Note: the PDK is modified. The flow below ran on ASAP7 with modified .lib files, in which the cells' delays, pin capacitances and power were randomly rescaled. The results are therefore not those of the original ASAP7. The other PDK files (.lef, .gds, wire RC) are unchanged.

## src/rtl/inst_fetch_pkg.sv

```systemverilog
// Shared definitions for the instruction fetch unit: state encoding, opcodes and
// the JAL immediate decoder.
package inst_fetch_pkg;

  localparam int MAX_XLEN = 64;

  localparam logic [6:0] OP_JAL  = 7'b1101111;
  localparam logic [6:0] OP_JALR = 7'b1100111;

  typedef enum logic [1:0] {
    S_RST,
    S_ADDR,
    S_DATA,
    S_HOLD
  } state_t;

  // Sign-extended to the widest supported PC; callers keep the low XLEN bits,
  // which is identical to sign-extending directly to XLEN.
  function automatic logic [MAX_XLEN-1:0] jal_imm(input logic [31:0] ins);
    logic [20:0] imm;
    imm = {ins[31], ins[19:12], ins[20], ins[30:21], 1'b0};
    return {{(MAX_XLEN-21){imm[20]}}, imm};
  endfunction

endpackage

```

## src/rtl/inst_fetch_fifo.sv

```systemverilog
// Synchronous FIFO holding fetched {instruction, pc} pairs; head is read straight
// from registered storage, flush wins over push, push+pop when full is allowed.
module inst_fetch_fifo #(
  parameter int WIDTH = 96,
  parameter int DEPTH = 4
) (
  input  logic                     clk,
  input  logic                     rst,
  input  logic                     push,
  input  logic [WIDTH-1:0]         push_data,
  input  logic                     pop,
  input  logic                     flush,
  output logic [WIDTH-1:0]         head,
  output logic [$clog2(DEPTH):0]   count
);

  localparam int AW = $clog2(DEPTH);
  localparam logic [AW:0] FULL = (AW+1)'(DEPTH);

  logic [WIDTH-1:0] mem [DEPTH];
  logic [AW-1:0]    rd_ptr;
  logic [AW-1:0]    wr_ptr;
  logic             do_push;
  logic             do_pop;

  assign do_pop  = pop && (count != '0);
  assign do_push = push && ((count != FULL) || do_pop);
  assign head    = mem[rd_ptr];

  always_ff @(posedge clk or posedge rst) begin
    if (rst) begin
      rd_ptr <= '0;
      wr_ptr <= '0;
      count  <= '0;
      for (int i = 0; i < DEPTH; i++) begin
        mem[i] <= '0;
      end
    end else if (flush) begin
      rd_ptr <= '0;
      wr_ptr <= '0;
      count  <= '0;
    end else begin
      if (do_push) begin
        mem[wr_ptr] <= push_data;
        wr_ptr      <= wr_ptr + AW'(1);
      end
      if (do_pop) begin
        rd_ptr <= rd_ptr + AW'(1);
      end
      if (do_push && !do_pop) begin
        count <= count + (AW+1)'(1);
      end else if (do_pop && !do_push) begin
        count <= count - (AW+1)'(1);
      end
    end
  end

endmodule

```

## src/rtl/inst_fetch_queue.sv

```systemverilog
// AHB-Lite instruction fetch with a decoupling queue to decode (valid/ready).
// Optional JAL/JALR predecode steering under INST_FETCH_PREDECODE_EN.
module inst_fetch_queue
  import inst_fetch_pkg::*;
#(
  parameter int              XLEN     = 64,
  parameter int              DEPTH    = 4,
  parameter logic [XLEN-1:0] RESET_PC = '0
) (
  input  logic            CLK,
  input  logic            reset,
  output logic [XLEN-1:0] HADDR,
  output logic            HTRANS,
  input  logic            HREADY,
  input  logic [31:0]     HRDATA,
  input  logic            redirect,
  input  logic [XLEN-1:0] redirect_pc,
  output logic            inst_valid,
  output logic [31:0]     inst,
  output logic [XLEN-1:0] inst_pc,
  input  logic            inst_ready
);

  localparam int CW = $clog2(DEPTH) + 1;
  localparam logic [CW-1:0] FULL = CW'(DEPTH);

  state_t          state, state_nxt;
  logic [XLEN-1:0] fetch_pc, fetch_pc_nxt;
  logic [XLEN-1:0] req_pc, req_pc_nxt;
  logic            kill, kill_nxt;

  logic            htrans;
  logic            push;
  logic            pop;
  logic            room;
  logic [CW-1:0]   count;
  logic [31+XLEN:0] head;

`ifdef INST_FETCH_PREDECODE_EN
  logic [MAX_XLEN-1:0] jimm_full;
  logic [XLEN-1:0]     jimm;
  assign jimm_full = jal_imm(HRDATA);
  assign jimm      = jimm_full[XLEN-1:0];
`endif

  // Only one fetch is ever outstanding, so nothing is in flight while an address
  // may issue and the slot reservation reduces to a free queue entry.
  assign room = (count < FULL);

  always_comb begin
    state_nxt    = state;
    fetch_pc_nxt = fetch_pc;
    req_pc_nxt   = req_pc;
    kill_nxt     = kill;
    htrans       = 1'b0;
    push         = 1'b0;

    case (state)
      S_RST: state_nxt = S_ADDR;
      S_ADDR: begin
        htrans = room;
        if (room && HREADY) begin
          req_pc_nxt = fetch_pc;
          state_nxt  = S_DATA;
        end
      end
      S_DATA: begin
        if (HREADY) begin
          state_nxt = S_ADDR;
          if (kill) begin
            kill_nxt = 1'b0;
          end else begin
            push         = 1'b1;
            fetch_pc_nxt = req_pc + XLEN'(4);
`ifdef INST_FETCH_PREDECODE_EN
            if (HRDATA[6:0] == OP_JAL) begin
              fetch_pc_nxt = req_pc + jimm;
            end else if (HRDATA[6:0] == OP_JALR) begin
              fetch_pc_nxt = fetch_pc;
              state_nxt    = S_HOLD;
            end
`endif
          end
        end
      end
      S_HOLD: state_nxt = S_HOLD;
      default: state_nxt = S_RST;
    endcase

    // Redirect overrides everything; an address accepted this cycle is marked dead.
    if (redirect) begin
      push         = 1'b0;
      fetch_pc_nxt = {redirect_pc[XLEN-1:2], 2'b00};
      case (state)
        S_DATA: begin
          if (HREADY) begin
            state_nxt = S_ADDR;
            kill_nxt  = 1'b0;
          end else begin
            state_nxt = S_DATA;
            kill_nxt  = 1'b1;
          end
        end
        S_ADDR: begin
          if (room && HREADY) begin
            state_nxt = S_DATA;
            kill_nxt  = 1'b1;
          end else begin
            state_nxt = S_ADDR;
          end
        end
        default: state_nxt = S_ADDR;
      endcase
    end
  end

  always_ff @(posedge CLK or posedge reset) begin
    if (reset) begin
      state    <= S_RST;
      fetch_pc <= RESET_PC;
      req_pc   <= '0;
      kill     <= 1'b0;
    end else begin
      state    <= state_nxt;
      fetch_pc <= fetch_pc_nxt;
      req_pc   <= req_pc_nxt;
      kill     <= kill_nxt;
    end
  end

  assign HTRANS     = htrans;
  assign HADDR      = fetch_pc;
  assign inst_valid = (count != '0);
  assign pop        = inst_valid && inst_ready;
  assign inst       = head[31+XLEN:XLEN];
  assign inst_pc    = head[XLEN-1:0];

  inst_fetch_fifo #(
    .WIDTH (32 + XLEN),
    .DEPTH (DEPTH)
  ) u_fifo (
    .clk       (CLK),
    .rst       (reset),
    .push      (push),
    .push_data ({HRDATA, req_pc}),
    .pop       (pop),
    .flush     (redirect),
    .head      (head),
    .count     (count)
  );

endmodule

```

## config.mk

```make
export PLATFORM = asap7
export DESIGN_NAME = inst_fetch_queue
export DESIGN_NICKNAME = d
export VERILOG_FILES = /design/src/rtl/inst_fetch_pkg.sv /design/src/rtl/inst_fetch_fifo.sv /design/src/rtl/inst_fetch_queue.sv
export SDC_FILE = /design/constraint.sdc
export NUM_CORES = 1
export LEC_CHECK = 0
export ABC_AREA = 1
export BUFFER_PORTS_ARGS = -buffer_cell BUFx2_ASAP7_75t_R
export CORE_ASPECT_RATIO = 1.5
export CORE_MARGIN = 1
export CORE_UTILIZATION = 45
export CORNER = TC
export CTS_CLUSTER_SIZE = 25
export DETAILED_ROUTE_END_ITERATION = 8
export MAX_ROUTING_LAYER = M5
export PLACE_DENSITY = 0.65
export SLEW_MARGIN = 0
export SYNTH_ARGS = -nofsm -noshare
export SYNTH_HDL_FRONTEND = slang
export SYNTH_HIERARCHICAL = 1
export SYNTH_MINIMUM_KEEP_SIZE = 0
export SYNTH_SLANG_ARGS = --single-unit
export TC_NLDM_LIB_FILES = /design/modified/asap7sc7p5t_AO_RVT_TT_nldm_211120.lib /design/modified/asap7sc7p5t_INVBUF_RVT_TT_nldm_220122.lib /design/modified/asap7sc7p5t_OA_RVT_TT_nldm_211120.lib /design/modified/asap7sc7p5t_SIMPLE_RVT_TT_nldm_211120.lib /design/modified/asap7sc7p5t_SEQ_RVT_TT_nldm_220123.lib
```

## constraint.sdc

```tcl
# times in ps, capacitances in fF
create_clock -name CLK -period 1880 [get_ports CLK]
set_clock_uncertainty 15 [all_clocks]
set_input_delay 564 -clock CLK [delete_from_list [all_inputs] [get_ports CLK]]
set_output_delay 564 -clock CLK [all_outputs]
set_load 2 [all_outputs]
```

## asap7_excerpts/config.mk

```make
# From asap7/config.mk (excerpt)
# A value set with ?= is a default, which the design's own settings replace.
export DONT_USE_CELLS          = *x1p*_ASAP7* *xp*_ASAP7*
export DONT_USE_CELLS          += SDF* ICG*
export PLACE_DENSITY ?= 0.60
export MIN_ROUTING_LAYER       ?= M2
export MIN_CLK_ROUTING_LAYER   ?= M4
export MAX_ROUTING_LAYER       ?= M7
```

## asap7_excerpts/tech.lef

```lef
# From asap7/lef/asap7_tech_1x_201209.lef (excerpt)
LAYER M1
  TYPE ROUTING ;
  DIRECTION VERTICAL ;
  PITCH 0.036 ;
  WIDTH 0.018 ;
END M1
LAYER M2
  TYPE ROUTING ;
  DIRECTION HORIZONTAL ;
  WIDTH 0.018 ;
  PITCH 0.045 0.036 ;
END M2
LAYER M3
  TYPE ROUTING ;
  DIRECTION VERTICAL ;
  PITCH 0.036 ;
  WIDTH 0.018 ;
END M3
LAYER M4
  TYPE ROUTING ;
  DIRECTION HORIZONTAL ;
  PITCH 0.048 ;
  WIDTH 0.024 ;
END M4
LAYER M5
  TYPE ROUTING ;
  DIRECTION VERTICAL ;
  PITCH 0.048 ;
  WIDTH 0.024 ;
END M5
LAYER M6
  TYPE ROUTING ;
  DIRECTION HORIZONTAL ;
  PITCH 0.064 ;
  WIDTH 0.032 ;
END M6
LAYER M7
  TYPE ROUTING ;
  DIRECTION VERTICAL ;
  PITCH 0.064 ;
  WIDTH 0.032 ;
  TYPE ROUTING ;
  DIRECTION VERTICAL ;
END M7
# From asap7/lef/asap7sc7p5t_28_R_1x_220121a.lef (excerpt)
SITE asap7sc7p5t
  CLASS CORE ;
  SIZE 0.054 BY 0.270 ;
END asap7sc7p5t
```

## asap7_excerpts/setRC.tcl

```tcl
# From asap7/setRC.tcl (excerpt)
# kohm/um and fF/um, for estimates until the routed wires are extracted.
set_layer_rc -layer M2 -resistance 4.62311E-02 -capacitance 1.84542E-01
set_layer_rc -layer M3 -resistance 3.63251E-02 -capacitance 1.53955E-01
set_layer_rc -layer M4 -resistance 2.03083E-02 -capacitance 1.89434E-01
set_layer_rc -layer M5 -resistance 1.93005E-02 -capacitance 1.71593E-01
set_layer_rc -layer M6 -resistance 1.18619E-02 -capacitance 1.76146E-01
set_layer_rc -layer M7 -resistance 1.25311E-02 -capacitance 1.47030E-01
set_wire_rc -signal -resistance 3.23151E-02 -capacitance 1.73323E-01
set_wire_rc -clock -resistance 5.13971E-02 -capacitance 1.44549E-01
```

## asap7_excerpts/modified/cells.lib

```liberty
/* Modified .lib (not the original ASAP7 values) */
/* An excerpt, not the whole library; the values are the modified ones that the flow read. Cells:
   for some kinds of gate, the type with the most instances after synthesis of run 1. It also covers
   part of the worst setup path after synthesis of run 1. Some of that path's arcs have their delay
   table, with only the index points near the path's slews and loads. Of an arc's conditions, only
   those that set its delay on the path are kept. The other tables are samples, cut to their first
   index points. Units and nominal conditions, the same in each file, are given once. Everything
   else is left out. */
/* /design/modified/asap7sc7p5t_AO_RVT_TT_nldm_211120.lib (modified) */
library (asap7sc7p5t_AO_RVT_TT_nldm_211120) {
  delay_model : table_lookup;
  capacitive_load_unit (1,ff);
  leakage_power_unit : "1pW";
  time_unit : "1ps";
  voltage_unit : "1V";
  input_threshold_pct_fall : 50;
  input_threshold_pct_rise : 50;
  nom_voltage : 0.7;
  output_threshold_pct_fall : 50;
  output_threshold_pct_rise : 50;
  slew_lower_threshold_pct_fall : 10;
  slew_lower_threshold_pct_rise : 10;
  slew_upper_threshold_pct_fall : 90;
  slew_upper_threshold_pct_rise : 90;
  lu_table_template (delay_template_7x7_x1) {
    variable_1 : input_net_transition;
    variable_2 : total_output_net_capacitance;
  }
  power_lut_template (power_template_7x7_x1) {
    variable_1 : input_transition_time;
    variable_2 : total_output_net_capacitance;
  }
  cell (AO21x1_ASAP7_75t_R) {
    area : 0.08748;
    leakage_power () {
      value : 141.96;
    }
    pin (Y) {
      direction : output;
      function : "(A1 * A2) + (B)";
      timing () {
        related_pin : "A1";
        timing_sense : positive_unate;
        timing_type : combinational;
        cell_rise (delay_template_7x7_x1) {
          index_1 ("5, 10, 20");
          index_2 ("0.72, 1.44, 2.88");
          values ( \
            "19.8576, 23.7552, 30.8374", \
            "21.1771, 25.0728, 32.1485", \
            "23.6008, 27.5006, 34.5908" \
          );
        }
      }
      internal_power () {
        related_pin : "B";
        when : "(!A1 * !A2)";
        rise_power (power_template_7x7_x1) {
          index_1 ("5, 10");
          index_2 ("0.72, 1.44, 2.88");
          values ( \
            "0.105115, 0.109331, 0.112783", \
            "0.100788, 0.104766, 0.108345" \
          );
        }
      }
    }
    pin (A1) {
      direction : input;
      capacitance : 0.606067;
      rise_capacitance : 0.606067;
      fall_capacitance : 0.596752;
    }
    pin (A2) {
      direction : input;
      capacitance : 0.621322;
      rise_capacitance : 0.621322;
      fall_capacitance : 0.620875;
    }
    pin (B) {
      direction : input;
      capacitance : 0.622103;
      rise_capacitance : 0.615316;
      fall_capacitance : 0.622103;
    }
  }
}
/* /design/modified/asap7sc7p5t_INVBUF_RVT_TT_nldm_220122.lib (modified) */
library (asap7sc7p5t_INVBUF_RVT_TT_nldm_211120) {
  lu_table_template (delay_template_7x7_x1) {
    variable_1 : input_net_transition;
    variable_2 : total_output_net_capacitance;
  }
  cell (BUFx2_ASAP7_75t_R) {
    area : 0.0729;
    leakage_power () {
      value : 190.996;
    }
    pin (Y) {
      direction : output;
      function : "A";
      timing () {
        related_pin : "A";
        timing_sense : positive_unate;
        timing_type : combinational;
        cell_rise (delay_template_7x7_x1) {
          index_1 ("10, 20, 40");
          index_2 ("2.88, 5.76, 11.52, 23.04");
          values ( \
            "16.223, 20.7181, 29.1185, 45.7843", \
            "18.6259, 23.0206, 31.4191, 48.1193", \
            "22.6592, 27.0997, 35.5341, 52.1915" \
          );
        }
      }
    }
    pin (A) {
      direction : input;
      capacitance : 0.539622;
      rise_capacitance : 0.539622;
      fall_capacitance : 0.539572;
    }
  }
  cell (INVx1_ASAP7_75t_R) {
    area : 0.04374;
    leakage_power () {
      value : 78.7846;
    }
    pin (Y) {
      direction : output;
      function : "!A";
      timing () {
        related_pin : "A";
        timing_sense : negative_unate;
        timing_type : combinational;
        cell_fall (delay_template_7x7_x1) {
          index_1 ("5, 10, 20, 40");
          index_2 ("0.72, 1.44");
          values ( \
            "7.26627, 10.1594", \
            "9.33275, 12.2931", \
            "12.2284, 16.1829", \
            "16.0555, 21.5653" \
          );
        }
      }
    }
    pin (A) {
      direction : input;
      capacitance : 0.700519;
      rise_capacitance : 0.700519;
      fall_capacitance : 0.700201;
    }
  }
}
/* /design/modified/asap7sc7p5t_OA_RVT_TT_nldm_211120.lib (modified) */
library (asap7sc7p5t_OA_RVT_TT_nldm_211120) {
  lu_table_template (delay_template_7x7_x1) {
    variable_1 : input_net_transition;
    variable_2 : total_output_net_capacitance;
  }
  power_lut_template (power_template_7x7_x1) {
    variable_1 : input_transition_time;
    variable_2 : total_output_net_capacitance;
  }
  cell (OAI21x1_ASAP7_75t_R) {
    area : 0.11664;
    leakage_power () {
      value : 120.473;
    }
    pin (Y) {
      direction : output;
      function : "(!A1 * !A2) + (!B)";
      timing () {
        related_pin : "A2";
        timing_sense : negative_unate;
        timing_type : combinational;
        cell_rise (delay_template_7x7_x1) {
          index_1 ("5, 10, 20");
          index_2 ("0.72, 1.44");
          values ( \
            "9.50562, 12.1148", \
            "10.7556, 13.3721", \
            "13.0256, 15.832" \
          );
        }
      }
      internal_power () {
        related_pin : "B";
        when : "(!A1 * A2)";
        rise_power (power_template_7x7_x1) {
          index_1 ("5, 10, 20");
          index_2 ("0.72, 1.44");
          values ( \
            "0.292414, 0.295554", \
            "0.283896, 0.289584", \
            "0.280195, 0.281857" \
          );
        }
      }
    }
    pin (A1) {
      direction : input;
      capacitance : 1.03453;
      rise_capacitance : 1.03453;
      fall_capacitance : 1.02026;
    }
    pin (A2) {
      direction : input;
      capacitance : 0.885822;
      rise_capacitance : 0.885822;
      fall_capacitance : 0.885752;
    }
    pin (B) {
      direction : input;
      capacitance : 1.16314;
      rise_capacitance : 1.16115;
      fall_capacitance : 1.16314;
    }
  }
}
/* /design/modified/asap7sc7p5t_SIMPLE_RVT_TT_nldm_211120.lib (modified) */
library (asap7sc7p5t_SIMPLE_RVT_TT_nldm_211120) {
  lu_table_template (delay_template_7x7_x1) {
    variable_1 : input_net_transition;
    variable_2 : total_output_net_capacitance;
  }
  cell (AND2x2_ASAP7_75t_R) {
    area : 0.08748;
    leakage_power () {
      value : 134.807;
    }
    pin (Y) {
      direction : output;
      function : "(A * B)";
      timing () {
        related_pin : "A";
        timing_sense : positive_unate;
        timing_type : combinational;
        cell_rise (delay_template_7x7_x1) {
          index_1 ("5, 10, 20");
          index_2 ("1.44, 2.88, 5.76");
          values ( \
            "20.2102, 23.937, 30.4119", \
            "21.47, 25.1856, 31.6854", \
            "23.8711, 27.5802, 34.0634" \
          );
        }
      }
    }
    pin (A) {
      direction : input;
      capacitance : 0.546158;
      rise_capacitance : 0.546158;
      fall_capacitance : 0.531216;
    }
    pin (B) {
      direction : input;
      capacitance : 0.594744;
      rise_capacitance : 0.594408;
      fall_capacitance : 0.594744;
    }
  }
  cell (FAx1_ASAP7_75t_R) {
    area : 0.20412;
    leakage_power () {
      value : 347.99;
    }
    pin (CON) {
      direction : output;
      function : "(!A * !B) + (!A * !CI) + (!B * !CI)";
      timing () {
        related_pin : "CI";
        timing_sense : negative_unate;
        timing_type : combinational;
        when : "(!A * B)";
        cell_rise (delay_template_7x7_x1) {
          index_1 ("10, 20");
          index_2 ("0.72, 1.44");
          values ( \
            "18.868, 24.3249", \
            "21.7049, 27.2438" \
          );
        }
      }
    }
    pin (SN) {
      direction : output;
      function : "(A * B * !CI) + (A * !B * CI) + (!A * B * CI) + (!A * !B * !CI)";
    }
    pin (A) {
      direction : input;
      capacitance : 1.40676;
      rise_capacitance : 1.40393;
      fall_capacitance : 1.40676;
    }
    pin (B) {
      direction : input;
      capacitance : 1.53747;
      rise_capacitance : 1.53681;
      fall_capacitance : 1.53747;
    }
    pin (CI) {
      direction : input;
      capacitance : 1.15073;
      rise_capacitance : 1.14907;
      fall_capacitance : 1.15073;
    }
  }
  cell (NAND2x1_ASAP7_75t_R) {
    area : 0.08748;
    leakage_power () {
      value : 85.7614;
    }
    pin (Y) {
      direction : output;
      function : "(!A) + (!B)";
      timing () {
        related_pin : "A";
        timing_sense : negative_unate;
        timing_type : combinational;
        cell_rise (delay_template_7x7_x1) {
          index_1 ("5, 10");
          index_2 ("0.72, 1.44, 2.88");
          values ( \
            "9.96202, 12.8076, 18.3579", \
            "11.6088, 14.5478, 20.0796" \
          );
        }
      }
    }
    pin (A) {
      direction : input;
      capacitance : 0.901067;
      rise_capacitance : 0.901067;
      fall_capacitance : 0.868114;
    }
    pin (B) {
      direction : input;
      capacitance : 0.901201;
      rise_capacitance : 0.899847;
      fall_capacitance : 0.901201;
    }
  }
  cell (NOR2x1_ASAP7_75t_R) {
    area : 0.08748;
    leakage_power () {
      value : 77.139;
    }
    pin (Y) {
      direction : output;
      function : "(!A * !B)";
    }
    pin (A) {
      direction : input;
      capacitance : 0.75102;
      rise_capacitance : 0.722807;
      fall_capacitance : 0.75102;
    }
    pin (B) {
      direction : input;
      capacitance : 0.762885;
      rise_capacitance : 0.762885;
      fall_capacitance : 0.761033;
    }
  }
  cell (NOR3x1_ASAP7_75t_R) {
    area : 0.16038;
    pin (Y) {
      direction : output;
      function : "(!A * !B * !C)";
      timing () {
        related_pin : "C";
        timing_sense : negative_unate;
        timing_type : combinational;
        cell_rise (delay_template_7x7_x1) {
          index_1 ("5, 10, 20");
          index_2 ("0.72, 1.44, 2.88");
          values ( \
            "14.3182, 17.755, 24.563", \
            "16.0504, 19.5145, 26.3365", \
            "18.7978, 22.3818, 29.2318" \
          );
        }
      }
    }
    pin (A) {
      direction : input;
      capacitance : 0.98688;
      rise_capacitance : 0.98688;
      fall_capacitance : 0.98457;
    }
    pin (B) {
      direction : input;
      capacitance : 0.958658;
      rise_capacitance : 0.920227;
      fall_capacitance : 0.958658;
    }
    pin (C) {
      direction : input;
      capacitance : 0.9264;
      rise_capacitance : 0.883912;
      fall_capacitance : 0.9264;
    }
  }
  cell (OR3x1_ASAP7_75t_R) {
    area : 0.08748;
    leakage_power () {
      value : 86.9321;
    }
    pin (Y) {
      direction : output;
      function : "(A) + (B) + (C)";
      timing () {
        related_pin : "C";
        timing_sense : positive_unate;
        timing_type : combinational;
        cell_fall (delay_template_7x7_x1) {
          index_1 ("5, 10, 20");
          index_2 ("0.72, 1.44, 2.88, 5.76");
          values ( \
            "33.5527, 37.8428, 44.9728, 57.324", \
            "34.8888, 39.205, 46.3452, 58.6602", \
            "37.395, 41.7052, 48.8159, 61.1711" \
          );
        }
      }
    }
    pin (A) {
      direction : input;
      capacitance : 0.632915;
      rise_capacitance : 0.632915;
      fall_capacitance : 0.630671;
    }
    pin (B) {
      direction : input;
      capacitance : 0.591776;
      rise_capacitance : 0.579665;
      fall_capacitance : 0.591776;
    }
    pin (C) {
      direction : input;
      capacitance : 0.592082;
      rise_capacitance : 0.578841;
      fall_capacitance : 0.592082;
    }
  }
  cell (TIEHIx1_ASAP7_75t_R) {
    area : 0.04374;
    leakage_power () {
      value : 1.06097;
    }
    pin (H) {
      direction : output;
      function : "1";
    }
  }
  cell (XNOR2x2_ASAP7_75t_R) {
    area : 0.16038;
    pin (Y) {
      direction : output;
      function : "(A * B) + (!A * !B)";
      timing () {
        related_pin : "B";
        timing_sense : negative_unate;
        timing_type : combinational;
        when : "!A";
        cell_fall (delay_template_7x7_x1) {
          index_1 ("20, 40");
          index_2 ("1.44, 2.88, 5.76");
          values ( \
            "42.8268, 46.909, 53.5603", \
            "47.2212, 51.298, 57.944" \
          );
        }
      }
    }
    pin (A) {
      direction : input;
      capacitance : 1.07965;
      rise_capacitance : 1.07492;
      fall_capacitance : 1.07965;
    }
    pin (B) {
      direction : input;
      capacitance : 1.04379;
      rise_capacitance : 1.04379;
      fall_capacitance : 0.927705;
    }
  }
  cell (XOR2x2_ASAP7_75t_R) {
    area : 0.16038;
    leakage_power () {
      value : 397.23;
    }
    pin (Y) {
      direction : output;
      function : "(A * !B) + (!A * B)";
    }
    pin (A) {
      direction : input;
      capacitance : 1.02213;
      rise_capacitance : 0.931453;
      fall_capacitance : 1.02213;
    }
    pin (B) {
      direction : input;
      capacitance : 1.07895;
      rise_capacitance : 1.07895;
      fall_capacitance : 1.07041;
    }
  }
}
/* /design/modified/asap7sc7p5t_SEQ_RVT_TT_nldm_220123.lib (modified) */
library (asap7sc7p5t_SEQ_RVT_TT_nldm_220123) {
  lu_table_template (delay_template_7x7) {
    variable_1 : input_net_transition;
    variable_2 : total_output_net_capacitance;
  }
  power_lut_template (passive_power_template_7x1) {
    variable_1 : input_transition_time;
  }
  cell (DFFASRHQNx1_ASAP7_75t_R) {
    area : 0.37908;
    leakage_power () {
      value : 248.157;
    }
    pin (QN) {
      direction : output;
      function : "IQN";
      timing () {
        related_pin : "CLK";
        timing_sense : non_unate;
        timing_type : rising_edge;
        cell_rise (delay_template_7x7) {
          index_1 ("5, 10, 20");
          index_2 ("0.72, 1.44");
          values ( \
            "39.4902, 43.4839", \
            "40.8182, 44.8106", \
            "43.4019, 47.4076" \
          );
        }
      }
    }
    pin (CLK) {
      direction : input;
      capacitance : 0.347174;
      rise_capacitance : 0.347174;
      fall_capacitance : 0.345822;
      internal_power () {
        when : "(!D * !RESETN * !SETN * !QN)";
        rise_power (passive_power_template_7x1) {
          index_1 ("5, 10, 20");
          values ( \
            "0.20026, 0.198081, 0.194421" \
          );
        }
      }
    }
    pin (D) {
      direction : input;
      capacitance : 0.421259;
      rise_capacitance : 0.421259;
      fall_capacitance : 0.419066;
    }
    pin (RESETN) {
      direction : input;
      capacitance : 0.554842;
      rise_capacitance : 0.554842;
      fall_capacitance : 0.552993;
    }
    pin (SETN) {
      direction : input;
      capacitance : 0.809588;
      rise_capacitance : 0.80793;
      fall_capacitance : 0.809588;
    }
    ff (IQN,IQNN) {
      clear : "!SETN";
      clocked_on : "CLK";
      next_state : "!D";
      preset : "!RESETN";
    }
  }
}
```

The following results are with the modified .lib, not the original.
## Word-level counts from Yosys, hierarchy flattened

Cells that the tools add are included.

| storage, ports and cells | value |
|---|---|
| register bits after elaboration | 522 |
| input bits | 101 |

| operators by class | value |
|---|---|
| add/sub/neg operators | 5 |
| magnitude comparators | 4 |
| equal/unequal tests | 7 |
| muxes and demuxes | 35 |
| bitwise logic cells | 3 |
| reductions and logical operators | 21 |

Operators with widths:

| kind | count |
|---|---|
| $bwmux 384 | 1 |
| $mux 96 | 3 |
| $mux 64 | 4 |
| $bmux 96 s2 | 1 |
| $demux 96 s2 | 1 |
| $add 64x3->64 const B | 1 |
| $mux 2 | 9 |
| $mux 1 | 10 |
| $mux 3 | 3 |
| $ne 3x3->1 const B | 3 |
| $pmux 2 s4 | 1 |
| $reduce_bool 2->1 | 4 |
| $logic_and 1x1->1 | 7 |
| $ge 3x3->1 const B | 2 |
| $not 2->3 | 2 |
| $reduce_and 2->1 | 3 |
| $reduce_bool 3->1 | 2 |
| $add 2x1->2 const B | 2 |
| $eq 2x2->1 const B | 2 |
| $pmux 2 s2 | 1 |
| $add 3x1->3 const B | 1 |
| $lt 3x1->1 const B | 1 |
| $lt 3x3->1 const B | 1 |
| $reduce_and 3->1 | 1 |
| 8 further kinds | 9 |

## Longest topological paths before layout

Gate-level depths: netlist of run 1.

| depth | value |
|---|---|
| depth in word-level cells | 10 |
| depth in mapped cells | 15 |

## By module

The synthesis of run 1 kept the hierarchy.

By module, submodules not included:

| module | instances | cells each | area each (µm²) | seq. area each (µm²) |
|---|---|---|---|---|
| inst_fetch_fifo | 1 | 2680 | 352.559 | 148.220 |
| inst_fetch_queue | 1 | 1020 | 123.624 | 49.659 |

## Worst setup path before layout of run 1

Ideal clock, no wire load.

| timing | value |
|---|---|
| kind | in2reg |
| from | input HREADY |
| to | register u_fifo.count[2] |
| library setup time | 18.5 ps |
| arrival | 881.1 ps |
| path slack | 965.4 ps |
| stages | 13 |
| path through | INVx1 > OR3x1 > NOR2x1 > BUFx2 > BUFx2 > OAI21x1 > NOR2x1 > INVx1 > FAx1 > XNOR2x2 > NOR3x1 > NOR2x1 > OAI21x1 |

| between the ends | value |
|---|---|
| longest elaborated chain between the ends | 7 |
| elaborated cells between the ends (all ways) | 10 |

Ends and longest elaborated chain:

| element | RTL line | text |
|---|---|---|
| start: declaration | inst_fetch_queue.sv:14 | `input logic HREADY,` |
| $mux 1 * | inst_fetch_queue.sv:68 | `if (HREADY) begin` |
| $mux 1 * | inst_fetch_queue.sv:58 | `case (state)` |
| $mux 1 * | inst_fetch_queue.sv:91 | `if (redirect) begin` |
| named net push | inst_fetch_queue.sv:33 | `logic push;` |
| $logic_and 1x1->1 * | inst_fetch_fifo.sv:27 | `assign do_push = push && ((count != FULL) \|\| do_pop);` |
| $logic_and 1x1->1 / $logic_not 1->1 (equally long branches) | inst_fetch_fifo.sv:50, inst_fetch_fifo.sv:52 |  |
| $mux 3 / $logic_and 1x1->1 (equally long branches) | inst_fetch_fifo.sv:50, inst_fetch_fifo.sv:52 |  |
| $mux 3 / $reduce_bool 3->1 (equally long branches) | - |  |
| end signal: assignment | inst_fetch_fifo.sv:51 | `count <= count + (AW+1)'(1);` |
| end signal: assignment | inst_fetch_fifo.sv:53 | `count <= count - (AW+1)'(1);` |
| end: declaration | inst_fetch_fifo.sv:14 | `output logic [$clog2(DEPTH):0] count` |

The timed path passes the listed nets; every way through them passes the cells marked *.
A chain may end at the register's enable or synchronous reset.

## Worst setup path after layout of run 1

| timing | value |
|---|---|
| from | input redirect |
| to | register fetch_pc[51] (netlist: HADDR[51]) |

| between the ends | value |
|---|---|
| longest elaborated chain between the ends | 2 |
| elaborated cells between the ends (all ways) | 5 |

Ends and longest elaborated chain:

| element | RTL line | text |
|---|---|---|
| start: declaration | inst_fetch_queue.sv:16 | `input logic redirect,` |
| $ne 2x2->1 (no source line) / $reduce_bool 2->1 (equally long branches) | - |  |
| $reduce_and 3->1 (no source line) | - |  |
| end signal: assignment | inst_fetch_queue.sv:125 | `fetch_pc <= fetch_pc_nxt;` |
| end: declaration | inst_fetch_queue.sv:28 | `logic [XLEN-1:0] fetch_pc, fetch_pc_nxt;` |

Several ways; a longest one is shown, not always the timed one.

## Use of the excerpt's cells after synthesis of run 1

Cells by type:

| cell | count | area (µm²) |
|---|---|---|
| INVx1 | 696 | 30.443 |
| DFFASRHQNx1 | 522 | 197.880 |
| AO21x1 | 519 | 45.402 |
| OAI21x1 | 480 | 55.987 |
| NAND2x1 | 405 | 35.429 |
| BUFx2 | 244 | 17.788 |
| NOR2x1 | 219 | 19.158 |
| AND2x2 | 124 | 10.848 |
| XOR2x2 | 5 | 0.802 |
| OR3x1 | 4 | 0.350 |
| NOR3x1 | 3 | 0.481 |
| XNOR2x2 | 2 | 0.321 |
| TIEHIx1 | 2 | 0.087 |
| FAx1 | 1 | 0.204 |
| other types (12) | 474 | 61.003 |
| total | 3700 | 476.183 |

## Slew, load and delay along the worst setup path after synthesis of run 1

Ideal clock, no wire load.

| start of the path | value |
|---|---|
| kind | in2reg |
| arrival at the input port | 564.0 ps |

Arcs:

| cell | arc | edges | input slew (ps) | fanout | load (fF) | arc delay (ps) |
|---|---|---|---|---|---|---|
| INVx1 | A to Y | rise to fall | 0.0 | 2 | 1.19 | 7.0 |
| OR3x1 | C to Y | fall to fall | 10.9 | 2 | 1.66 | 40.5 |
| NOR2x1 | B to Y | fall to rise | 21.9 | 3 | 1.77 | 21.0 |
| BUFx2 | A to Y | rise to rise | 26.9 | 10 | 5.30 | 23.7 |
| BUFx2 | A to Y | rise to rise | 19.9 | 11 | 12.65 | 33.0 |
| OAI21x1 | B to Y | rise to fall | 42.8 | 5 | 4.35 | 28.0 |
| NOR2x1 | A to Y | fall to rise | 34.9 | 3 | 2.35 | 28.2 |
| INVx1 | A to Y | rise to fall | 36.1 | 1 | 1.15 | 18.4 |
| FAx1 | CI to CON | fall to rise | 20.0 | 1 | 1.04 | 24.2 |
| XNOR2x2 | B to Y | rise to fall | 39.5 | 2 | 2.09 | 49.0 |
| NOR3x1 | C to Y | fall to rise | 16.0 | 1 | 0.76 | 17.9 |
| NOR2x1 | B to Y | rise to fall | 22.2 | 1 | 0.89 | 15.3 |
| OAI21x1 | A2 to Y | fall to rise | 15.0 | 1 | 0.42 | 10.8 |

| at the end point | value |
|---|---|
| arrival | 881.1 ps |
| required time | 1846.5 ps |
| path slack | 965.4 ps |

The following results are with the modified .lib, not the original.
==> results of run 1 <==
[flip-flops by register name, indices dropped and copies added, names as in the netlist]
name	cells
state	2
u_fifo/wr_ptr	2
u_fifo/count	3
req_pc	64
HADDR	64
kill	1
u_fifo/mem	384
u_fifo/rd_ptr	2
[metal layers]
layer	vias to the layer above	share of wire, %
M6	0	0
M5	0	2.1
M3	1753	52
M2	18900	38
M4	153	8.5
M7	-	0
M1	12300	-
[worst max-delay path by stage]
| stage | end | depth (start not counted) | slack, ps |
|---|---|---|---|
| floorplan | u_fifo/count[0]$_DFFE_PP0P_ | 1 | 303 |
| global placement | HADDR[51]$_DFFE_PP0P_ | 9 | 816 |
| detailed placement | HADDR[51]$_DFFE_PP0P_ | 9 | 819 |
| CTS | HADDR[51]$_DFFE_PP0P_ | 9 | 897 |
| global route | HADDR[51]$_DFFE_PP0P_ | 9 | 849 |
| finish | HADDR[51]$_DFFE_PP0P_ | 9 | 854 |
[worst reg2reg max path, stage delays in order (launching register included)]
cell         delay [ps]
DFFASRHQNx1          48
BUFx10               48
INVx8               153
OR3x1                83
OR2x2                89
BUFx3                64
OAI21x1              47
[power groups by stage]
stage / combinational, uW / sequential (uW) / clock (uW)
after global placement: 489 / 270 / 0
after global routing: 517 / 270 / 202
after CTS: 492 / 267 / 193
after detailed placement: 491 / 271 / 0
after floorplan: 378 / 265 / 0
final: 488 / 267 / 191
[layout make-up]
cell class              instances  area (um^2)
fillers                      5706          529
multi-input cells            2218          229
flip-flops and latches        522          198
inverters                     700         31.0
tie cells                     522         22.8
repair buffers                291         22.8
well taps                     368         10.7
clock buffers                  33         8.79
clock inverters                10        0.598
[kinds of logic (layout without fill, tap and decap cells)]
family	after synthesis	in the layout	synth area share (%)
AO/OA/AOI/OAI	1133	1133	24.6
adder cells (fa/ha/maj)	1	1	0.0429
other	2	522	0.0184
buffers and inverters	958	1034	10.4
flip-flops	522	522	41.6
AND/OR/NAND/NOR	1077	1077	23.1
XOR/XNOR	7	7	0.236
[through the flow]
| stage | cell area, um^2 | hold slack (ps) | util (%) | total power [uW] |
|---|---|---|---|---|
| final | 523 | 30.1 | 49.7 | 946 |
| after global routing | 523 | 30.8 | 49.7 | 989 |
| after CTS | 523 | 30.0 | 49.7 | 953 |
| after detailed placement | 514 | 29.9 | 48.8 | 762 |
| after global placement | 514 | 29.7 | 48.8 | 759 |
| after floorplan | 499 | 28.4 | - | 644 |
[placed cells by master (no fill, tap or decap), types with 7 or more instances in the layout]
cell type and count:
AND2x2 124, AND3x1 102, AO21x1 519, AOI21x1 109, BUFx10 7, BUFx16f 24
BUFx2 263, BUFx3 19, DFFASRHQNx1 522, INVx1 691, INVx2 10, NAND2x1 405
NAND3x1 203, NOR2x1 219, NOR2x2 8, OA21x2 10, OAI21x1 480, OAI22x1 13
TIEHIx1 522
==> results by group, run 1 <==
Status
  – Status: complete, no violations

Global route
  – GRT Resource Usage Total: 14.6%
  – Global-route wire length before repair: 17.1 mm
  – Grt peak-use layer: M2
  – GRT overflow: 0
  – Vias in the first global route: 30500
  – M4 Usage GRT: 1.73%
  – M2 Use GR: 26.3%
  – M3 Use GR: 24.4%
  – Pin count of the biggest net entering global routing: 194

Timing
  – Final Cycle Share: 54.6%
  – F_max: 975 MHz
  – Relative slew margins: 4.94%
  – RSZ-0062 raised after global routing: no
  – # setup viols final: 0
  – Final WS setup: 854 ps
  – Slew Limit Fails: 0
  – Worst-margin pin slew: 304 ps
  – TNS Setup: 0 ps
  – Endpoints failing hold: 0
  – Tmin final: 1026 ps

Clocking
  – Clock Sink Count: 522
  – H-tree depth: 1
  – Post-CTS sizing: 0
  – Clock latency on the worst-skew pair: 73 ps
  – CTS Hold Bufs: 0
  – Postcts setup bufs: 0
  – CTS max path bufs: 3
  – CTS tree: done
  – TritonCTS Buffers: 26
  – Clk slew on worst S/H paths: 13 ps
  – CTS root buf: BUFx8

Logic synthesis
  – Synth warn: 33
  – Top cells by count, synth: 696 x INVx1, 522 x DFFASRHQNx1, 519 x AO21x1
  – Register area share after synthesis: 41.6%
  – Area share of the largest cell type after synthesis: 41.6%
  – Ys async rst share: 100%
  – Synth Cell Area: 476 um^2
  – Library cells used by synthesis: 26
  – Synth Area per Inst: 0.129 um^2
  – Top cells by area, synth: DFFASRHQNx1 42%, OAI21x1 12%, AO21x1 9.5%
  – Count leader, synth: INVx1
  – Synth Instances: 3700
  – Seq cells post-synth: 522
  – Synth area leader: DFFASRHQNx1
  – Top_reg_cell synth: DFFASRHQNx1

Pwr
  – Power density over the cells: 1810 mW/mm^2
  – Net Sw Frac: 46.3%
  – Part of the power in registers: 28.2%
  – Comb pwr share: 51.6%
  – Static leakage: 0.365 uW
  – Internal power: 508 uW
  – Peak supply drop: 984 uV
  – Psw: 438 uW
  – Clock Power Share: 20.2%

Critical path
  – Delay-heaviest family, CP: buffers and inverters
  – Largest stage delay, worst path: 117 ps
  – Reg2reg path depth: 6
  – Worst R2R Start: u_fifo/wr_ptr[1]$_DFFE_PP0P_
  – Crit end category: flip-flop
  – Reg-to-Reg End: u_fifo/mem[338]$_DFFE_PP0P_
  – Chain of cells forming the critical path: BUFx2 > INVx2 > NAND2x1 > BUFx3 > INVx2 > BUFx3 > AO21x1 > INVx1 > OAI21x1
  – Slowest CP cell: INVx2
  – Worst setup SP type: input port
  – CP startpoint: redirect
  – Buf/Inv on CP: 6
  – Worst Path Max Fanout: 44
  – WP data arrival: 1073 ps
  – Crit Path Class: input port to flip-flop
  – Reg2Reg Setup Slack: 1313 ps
  – Worst EP required: 1927 ps

Routing
  – Detailed Route Iter0 Violations: 520
  – Routed via count: 33100
  – # DRC: 0
  – First-pass iteration count of the detailed router: 6
  – M2 WL: 4.24 mm
  – Antenna viol nets, final: 0
  – WL final: 11.3 mm
  – Vias/cell: 7.09
  – WL/cell: 2.42 um
  – M4 wire length: 955 um
  – M3 wire len: 5.86 mm

Floorplan
  – Initial Util: 45.2%
  – Die Span Y: 41.8 um
  – Num rows: 147
  – Die area: 0.00119 mm^2
  – I/O pins: 263
  – Core Box Area: 0.00105 mm^2
  – Die width: 28.6 um

Placed design
  – Port Buf Inserts: 260
  – Final Wtd Congestion: 0.732
  – HPWL Detailed: 6.87 mm
  – Placed cells: 4621
  – Place WS: 819 ps

Hold path
  – Hold_sp: HADDR[29]$_DFFE_PP0P_
  – Hold Crit Endpoint: HADDR[29]$_DFFE_PP0P_
  – Hold Path Class: flip-flop to flip-flop
  – Worst hold path depth: 1

Flow run
  – Max-cap violation count: 0

Cells and area
  – Share of layout cells above drive strength 1: 11.6%
  – Synth-to-layout area growth: 9.86%
  – Final non-filler cell total: 4664
  – Diodes inserted: 0
  – Nets: 4383
No activity file was read; power rests on OpenSTA's default activity.
==> inputs of run 2 (changes only) <==
- ABC_AREA: 1 -> 0
- PLACE_DENSITY: 0.65 -> 0.66
- clock period: 1880 -> 1054 ps (I/O delays scaled with it)
The following results are with the modified .lib, not the original.
==> run 2 against run 1 <==
The flow now finishes with violations (slew limit). Clock-buffer cell count decreased by 2. Largest cell class is now sequential cells. Synthesized cell count decreased by 19%. Combinational power barely moved. Via count decreased by 12%. Cell count decreased by 17%. Core utilization is 0.45 points higher. Highest routed layer unchanged.
==> results by group, run 2 <==
Status
  – Status: complete, but fails checks
  – Failing checks: slew limit

Routing
  – Routed via count: 29100
  – First-pass iteration count of the detailed router: 6
  – Vias/cell: 7.52
  – # DRC: 0
  – Detailed Route Iter0 Violations: 703
  – WL/cell: 2.63 um
  – WL final: 10.2 mm
  – Antenna viol nets, final: 0

Critical path
  – Worst setup SP type: input port
  – Setup crit end: u_fifo/mem[269]$_DFFE_PP0P_
  – Crit end category: flip-flop
  – WP data arrival: 840 ps
  – CP startpoint: redirect
  – Worst Path Max Fanout: 53
  – Buf/Inv on CP: 3
  – Stages on worst setup path: 6
  – Chain of cells forming the critical path: BUFx2 > INVx2 > AND2x2 > NAND2x2 > BUFx3 > OA21x2
  – Worst R2R Start: u_fifo/count[0]$_DFFE_PP0P_
  – Reg2reg path depth: 8
  – Crit Path Class: input port to flip-flop
  – Reg-to-Reg End: u_fifo/mem[113]$_DFFE_PP0P_
  – Reg2Reg Setup Slack: 469 ps
  – Delay-heaviest family, CP: simple AND/OR/NAND/NOR gates
  – Worst EP required: 1088 ps
  – Slowest CP cell: NAND2x2
  – Largest stage delay, worst path: 141 ps

Clocking
  – CTS max path bufs: 3
  – CTS root buf: BUFx8
  – TritonCTS Buffers: 25
  – H-tree depth: 1
  – CTS tree: done
  – Clock Sink Count: 522
  – Clock latency on the worst-skew pair: 71 ps
  – Post-CTS sizing: 0
  – CTS Hold Bufs: 0
  – Postcts setup bufs: 0
  – Clk slew on worst S/H paths: 13 ps

Hold path
  – Hold_sp: HADDR[14]$_DFFE_PP0P_
  – Hold Path Class: flip-flop to flip-flop

Placed design
  – HPWL Detailed: 5.94 mm
  – Final Wtd Congestion: 0.601
  – Port Buf Inserts: 260
  – Place WS: 196 ps

Logic synthesis
  – Ys async rst share: 100%
  – Count leader, synth: DFFASRHQNx1
  – Synth Instances: 2991
  – Synth area leader: DFFASRHQNx1
  – Synth Cell Area: 409 um^2
  – Seq cells post-synth: 522
  – Library cells used by synthesis: 41
  – Top_reg_cell synth: DFFASRHQNx1
  – Synth Area per Inst: 0.137 um^2
  – Register area share after synthesis: 48.4%
  – Synth warn: 33
  – Top cells by area, synth: DFFASRHQNx1 48%, OA21x2 12%, AO21x1 9.0%
  – Area share of the largest cell type after synthesis: 48.4%
  – Top cells by count, synth: 522 x DFFASRHQNx1, 487 x OA21x2, 464 x INVx1

Timing
  – Slew Limit Fails: 68
  – Endpoints failing hold: 0
  – RSZ-0062 raised after global routing: no
  – Final Cycle Share: 76.5%
  – # setup viols final: 0
  – Worst-margin pin slew: 457 ps
  – Tmin final: 806 ps
  – Final WS setup: 248 ps
  – Relative slew margins: -42.8%
  – F_max: 1240 MHz
  – Hold_ws: 36.0 ps
  – TNS Setup: 0 ps

Floorplan
  – Die Span Y: 38.9 um
  – Num rows: 136
  – Die area: 0.00104 mm^2
  – Die width: 26.6 um
  – Core Box Area: 902 um^2
  – I/O pins: 263
  – Initial Util: 45.3%

Cells and area
  – Synth-to-layout area growth: 10.7%
  – Nets: 3694
  – Filler instances: 4927
  – Commonest non-fill, non-tap cells in the layout: 522 x DFFASRHQNx1, 522 x TIEHIx1, 487 x OA21x2
  – Fin util: 50.2%
  – Share of layout cells above drive strength 1: 28.1%
  – Top reg by flops: u_fifo/mem
  – Max FFs per register: 384
  – Diodes inserted: 0

Flow run
  – Max-cap violation count: 0

Global route
  – GRT overflow: 0
  – Pin count of the biggest net entering global routing: 194
  – GRT Resource Usage Total: 15.2%
  – Vias in the first global route: 26000
  – Global-route wire length before repair: 15.2 mm

Pwr
  – Static leakage: 0.363 uW
  – Power density over the cells: 2810 mW/mm^2
  – Peak supply drop: 1540 uV
  – Total Power: 1270 uW
## run 2: changes by cell type in the layout (fill, tap and decap cells not counted), moves of 21 or more
cell	previous run	this run
OR3x1	4	169
OA21x2	10	487
NAND2x1	405	274
OA211x2	0	109
AND3x1	102	20
AND2x2	124	20
XNOR2x2	2	23
AO221x1	0	21
NOR2x1	219	113
OAI21x1	480	15
AOI21x1	109	4
AO21x1	519	419
INVx1	691	460
NAND3x1	203	0
## run 2: area by class of cell
| type | instances | area, um^2 | area share [%] |
|---|---|---|---|
| flip-flops and latches | 522 | 198 | 43.7 |
| multi-input cells | 1767 | 173 | 38.2 |
| tie cells | 522 | 22.8 | 5.05 |
| repair buffers | 288 | 22.2 | 4.90 |
| inverters | 466 | 20.6 | 4.56 |
| clock buffers | 31 | 8.11 | 1.79 |
| well taps | 272 | 7.93 | 1.75 |
| clock inverters | 4 | 0.262 | 0.0580 |
## run 2: worst min-delay path by stage
stage | end | slack, ps | cells after the start
6_report | req_pc[14]$_DFFE_PP0P_ | 36 | 2
3_3_place_gp | req_pc[3]$_DFFE_PP0P_ | 41 | 2
3_5_place_dp | req_pc[6]$_DFFE_PP0P_ | 42 | 2
5_1_grt | req_pc[3]$_DFFE_PP0P_ | 38 | 2
4_1_cts | req_pc[26]$_DFFE_PP0P_ | 35 | 2
2_1_floorplan | u_fifo/mem[0]$_DFFE_PP0P_ | 41 | 2
## run 2: kinds of logic after synthesis
group,synth area share [%]
and+or+nand+nor,14.3
AOI/OAI and AO/OA,26.9
buffers and inverters,9.29
adders and majority gates,0.0500
other,0.0214
xor gates and xnor gates,1.07
DFF,48.4
## run 2: worst reg2reg max path: cells and delay by family, from the launching register on
family / cells / stage delay, ps
buffers and inverters: 2 / 86
AO/OA/AOI/OAI: 2 / 181
AND/OR/NAND/NOR: 4 / 242
flip-flops: 1 / 56
## run 2: through the flow
step	instances	area, um^2
after detailed placement	3837	444
after global routing	3872	453
after CTS	3872	453
final	3872	453
after global placement	3837	444
after floorplan	3511	431
## run 2: metal layers
metal / vias to the layer above / wire length [um] / track usage, %
M4: 172 / 930 / 2.03
M7: - / 0 / -
M3: 1764 / 5360 / 25.8
M5: 0 / 167 / 1.45
M2: 16700 / 3740 / 27.2
M1: 10500 / - / -
M6: 0 / 0 / -
## run 2: report_power, final
part	internal [uW]	switching, uW	leakage [uW]
clock network	151	166	0.0179
registers	408	60.8	0.0739
logic	218	266	0.271
==> inputs of run 3 (changes only) <==
- clock period: 1054 -> 830 ps (I/O delays scaled with it)
The following results are with the modified .lib, not the original.
==> run 3 against run 2 <==
The flow now finishes without violations. Cell count grew 0.21%. Routed wire length is 0.29% higher. Total power grew 27%. Final area increased by 0.40%. Sequential share of layout area down 0.17 points. Flip-flop and latch count did not move. Combinational power rose by 27%. Sequential power rose by 27%. Via count decreased by 0.19%. Non-clock buffer count increased by 6. Critical path depth rose by 4. Worst setup slack got worse by 100 ps. Highest routed layer unchanged.
==> results by group, run 3 (synthesis gave the netlist of run 2 again) <==
Status
  – Status: complete, no violations

Cells and area
  – Fin util: 50.4%
  – Multi-input gate area: 173 um^2
  – Share of layout cells above drive strength 1: 28.3%
  – Filler instances: 4874
  – Register area: 198 um^2
  – Diodes inserted: 0
  – Commonest non-fill, non-tap cells in the layout: 522 x DFFASRHQNx1, 522 x TIEHIx1, 487 x OA21x2
  – Final non-filler cell total: 3880
  – Nets: 3700
  – Top reg by flops: u_fifo/mem
  – Max FFs per register: 384
  – Synth-to-layout area growth: 11.2%

Clocking
  – Clock latency on the worst-skew pair: 71 ps
  – Clk slew on worst S/H paths: 13 ps
  – CTS max path bufs: 3
  – CTS Hold Bufs: 0
  – CTS tree: done
  – H-tree depth: 1
  – Clock Sink Count: 522
  – TritonCTS Buffers: 25
  – CTS root buf: BUFx8

Floorplan
  – Die Span Y: 38.9 um
  – Num rows: 136
  – Initial Util: 45.3%
  – I/O pins: 263
  – Die area: 0.00104 mm^2
  – Core Box Area: 902 um^2
  – Die width: 26.6 um

Routing
  – Vias/cell: 7.49
  – # DRC: 0
  – WL/cell: 2.64 um
  – First-pass iteration count of the detailed router: 4
  – Detailed Route Iter0 Violations: 719
  – WL final: 10.2 mm
  – Routed via count: 29000
  – Antenna viol nets, final: 0

Timing
  – Tmin final: 683 ps
  – Relative slew margins: 12.5%
  – Hold_ws: 34.9 ps
  – Slew Limit Fails: 0
  – RSZ-0062 raised after global routing: no
  – Endpoints failing hold: 0
  – # setup viols final: 0
  – Worst-margin pin slew: 280 ps
  – Final WS setup: 147 ps
  – F_max: 1460 MHz
  – Final Cycle Share: 82.3%
  – TNS Setup: 0 ps

Critical path
  – Worst setup SP type: input port
  – Crit Path Class: input port to flip-flop
  – Delay-heaviest family, CP: buffers and inverters
  – Slowest CP cell: AND2x2
  – Chain of cells forming the critical path: BUFx2 > INVx2 > BUFx3 > AND2x2 > INVx1 > AO21x2 > BUFx6f > BUFx24 > OR3x1 > OA21x2
  – WP data arrival: 727 ps
  – Largest stage delay, worst path: 72 ps
  – Worst EP required: 874 ps
  – Buf/Inv on CP: 6
  – Crit end category: flip-flop
  – Worst Path Max Fanout: 60
  – Reg2Reg Setup Slack: 284 ps

Placed design
  – Place WS: 141 ps
  – Placed cells: 3841
  – Final Wtd Congestion: 0.604
  – Port Buf Inserts: 260
  – HPWL Detailed: 6.03 mm

Global route
  – Global-route wire length before repair: 15.1 mm
  – Vias in the first global route: 25500
  – GRT overflow: 0
  – GRT Resource Usage Total: 15.1%
  – Pin count of the biggest net entering global routing: 194

Pwr
  – Static leakage: 0.369 uW
  – Peak supply drop: 1610 uV
  – Power density over the cells: 3560 mW/mm^2

Hold path
  – Hold Path Class: flip-flop to flip-flop

Flow run
  – Max-cap violation count: 0
-- run 3: changes by cell type in the layout (fill, tap and decap cells not counted), sizes merged --
cell  change
INV       +1
BUF       +7
-- run 3: layout make-up --
cell class / instances / share of cell area [%]
Sequential cell: 522 / 43.6
Clock buffer: 32 / 1.81
Tap cell: 272 / 1.75
Inverter: 466 / 4.54
Timing Repair Buffer: 294 / 5.22
Clock inverter: 5 / 0.0578
Multi-Input combinational cell: 1767 / 38.0
Tie cell: 522 / 5.03
-- run 3: repair_timing --
| item | CTS | global route |
|---|---|---|
| endpoints found under the setup margin | 0 | 36 |
| hold endpoints to repair | 0 | 0 |
| setup buffers | 0 | 0 |
| resized for setup | 0 | 2 |
-- run 3: metal layers --
metal / share of wire (%) / wire length, um / global-route usage, % / vias to the layer above
M7: 0 / 0 / - / -
M6: 0 / 0 / - / 0
M5: 1.7 / 169 / 1.53 / 0
M4: 9.0 / 922 / 1.62 / 139
M3: 53 / 5440 / 25.9 / 1774
M2: 36 / 3700 / 27.0 / 16600
M1: - / - / - / 10500
-- run 3: tightest hold or removal path, cell delays in order (launching register included) --
cell and delay, ps:
DFFASRHQNx1 44, NAND2x1 9, OA21x2 14
-- run 3: report_power, final --
| group | switching [uW] | leakage (uW) | internal [uW] |
|---|---|---|---|
| logic | 339 | 0.278 | 278 |
| clock network | 213 | 0.0180 | 194 |
| registers | 77.5 | 0.0739 | 518 |
| total | 629 | 0.369 | 991 |
-- run 3: final timing paths --
check                                      start                     endpoint  cells after the start
max                                     redirect  u_fifo/mem[166]$_DFFE_PP0P_                     10
min                        HADDR[26]$_DFFE_PP0P_       req_pc[26]$_DFFE_PP0P_                      2
max reg2reg                 state[1]$_DFFE_PP0P_  u_fifo/mem[166]$_DFFE_PP0P_                      9
min reg2reg                HADDR[26]$_DFFE_PP0P_       req_pc[26]$_DFFE_PP0P_                      2
max in group asynchronous                  reset  u_fifo/mem[293]$_DFFE_PP0P_                      3
min in group asynchronous                  reset        HADDR[48]$_DFFE_PP0P_                      2
-- run 3: stage by stage --
step	cell area, um^2	power [uW]
after floorplan	431	1080
after global placement	445	1220
after detailed placement	445	1220
after CTS	453	1630
after global routing	454	1680
final	454	1620
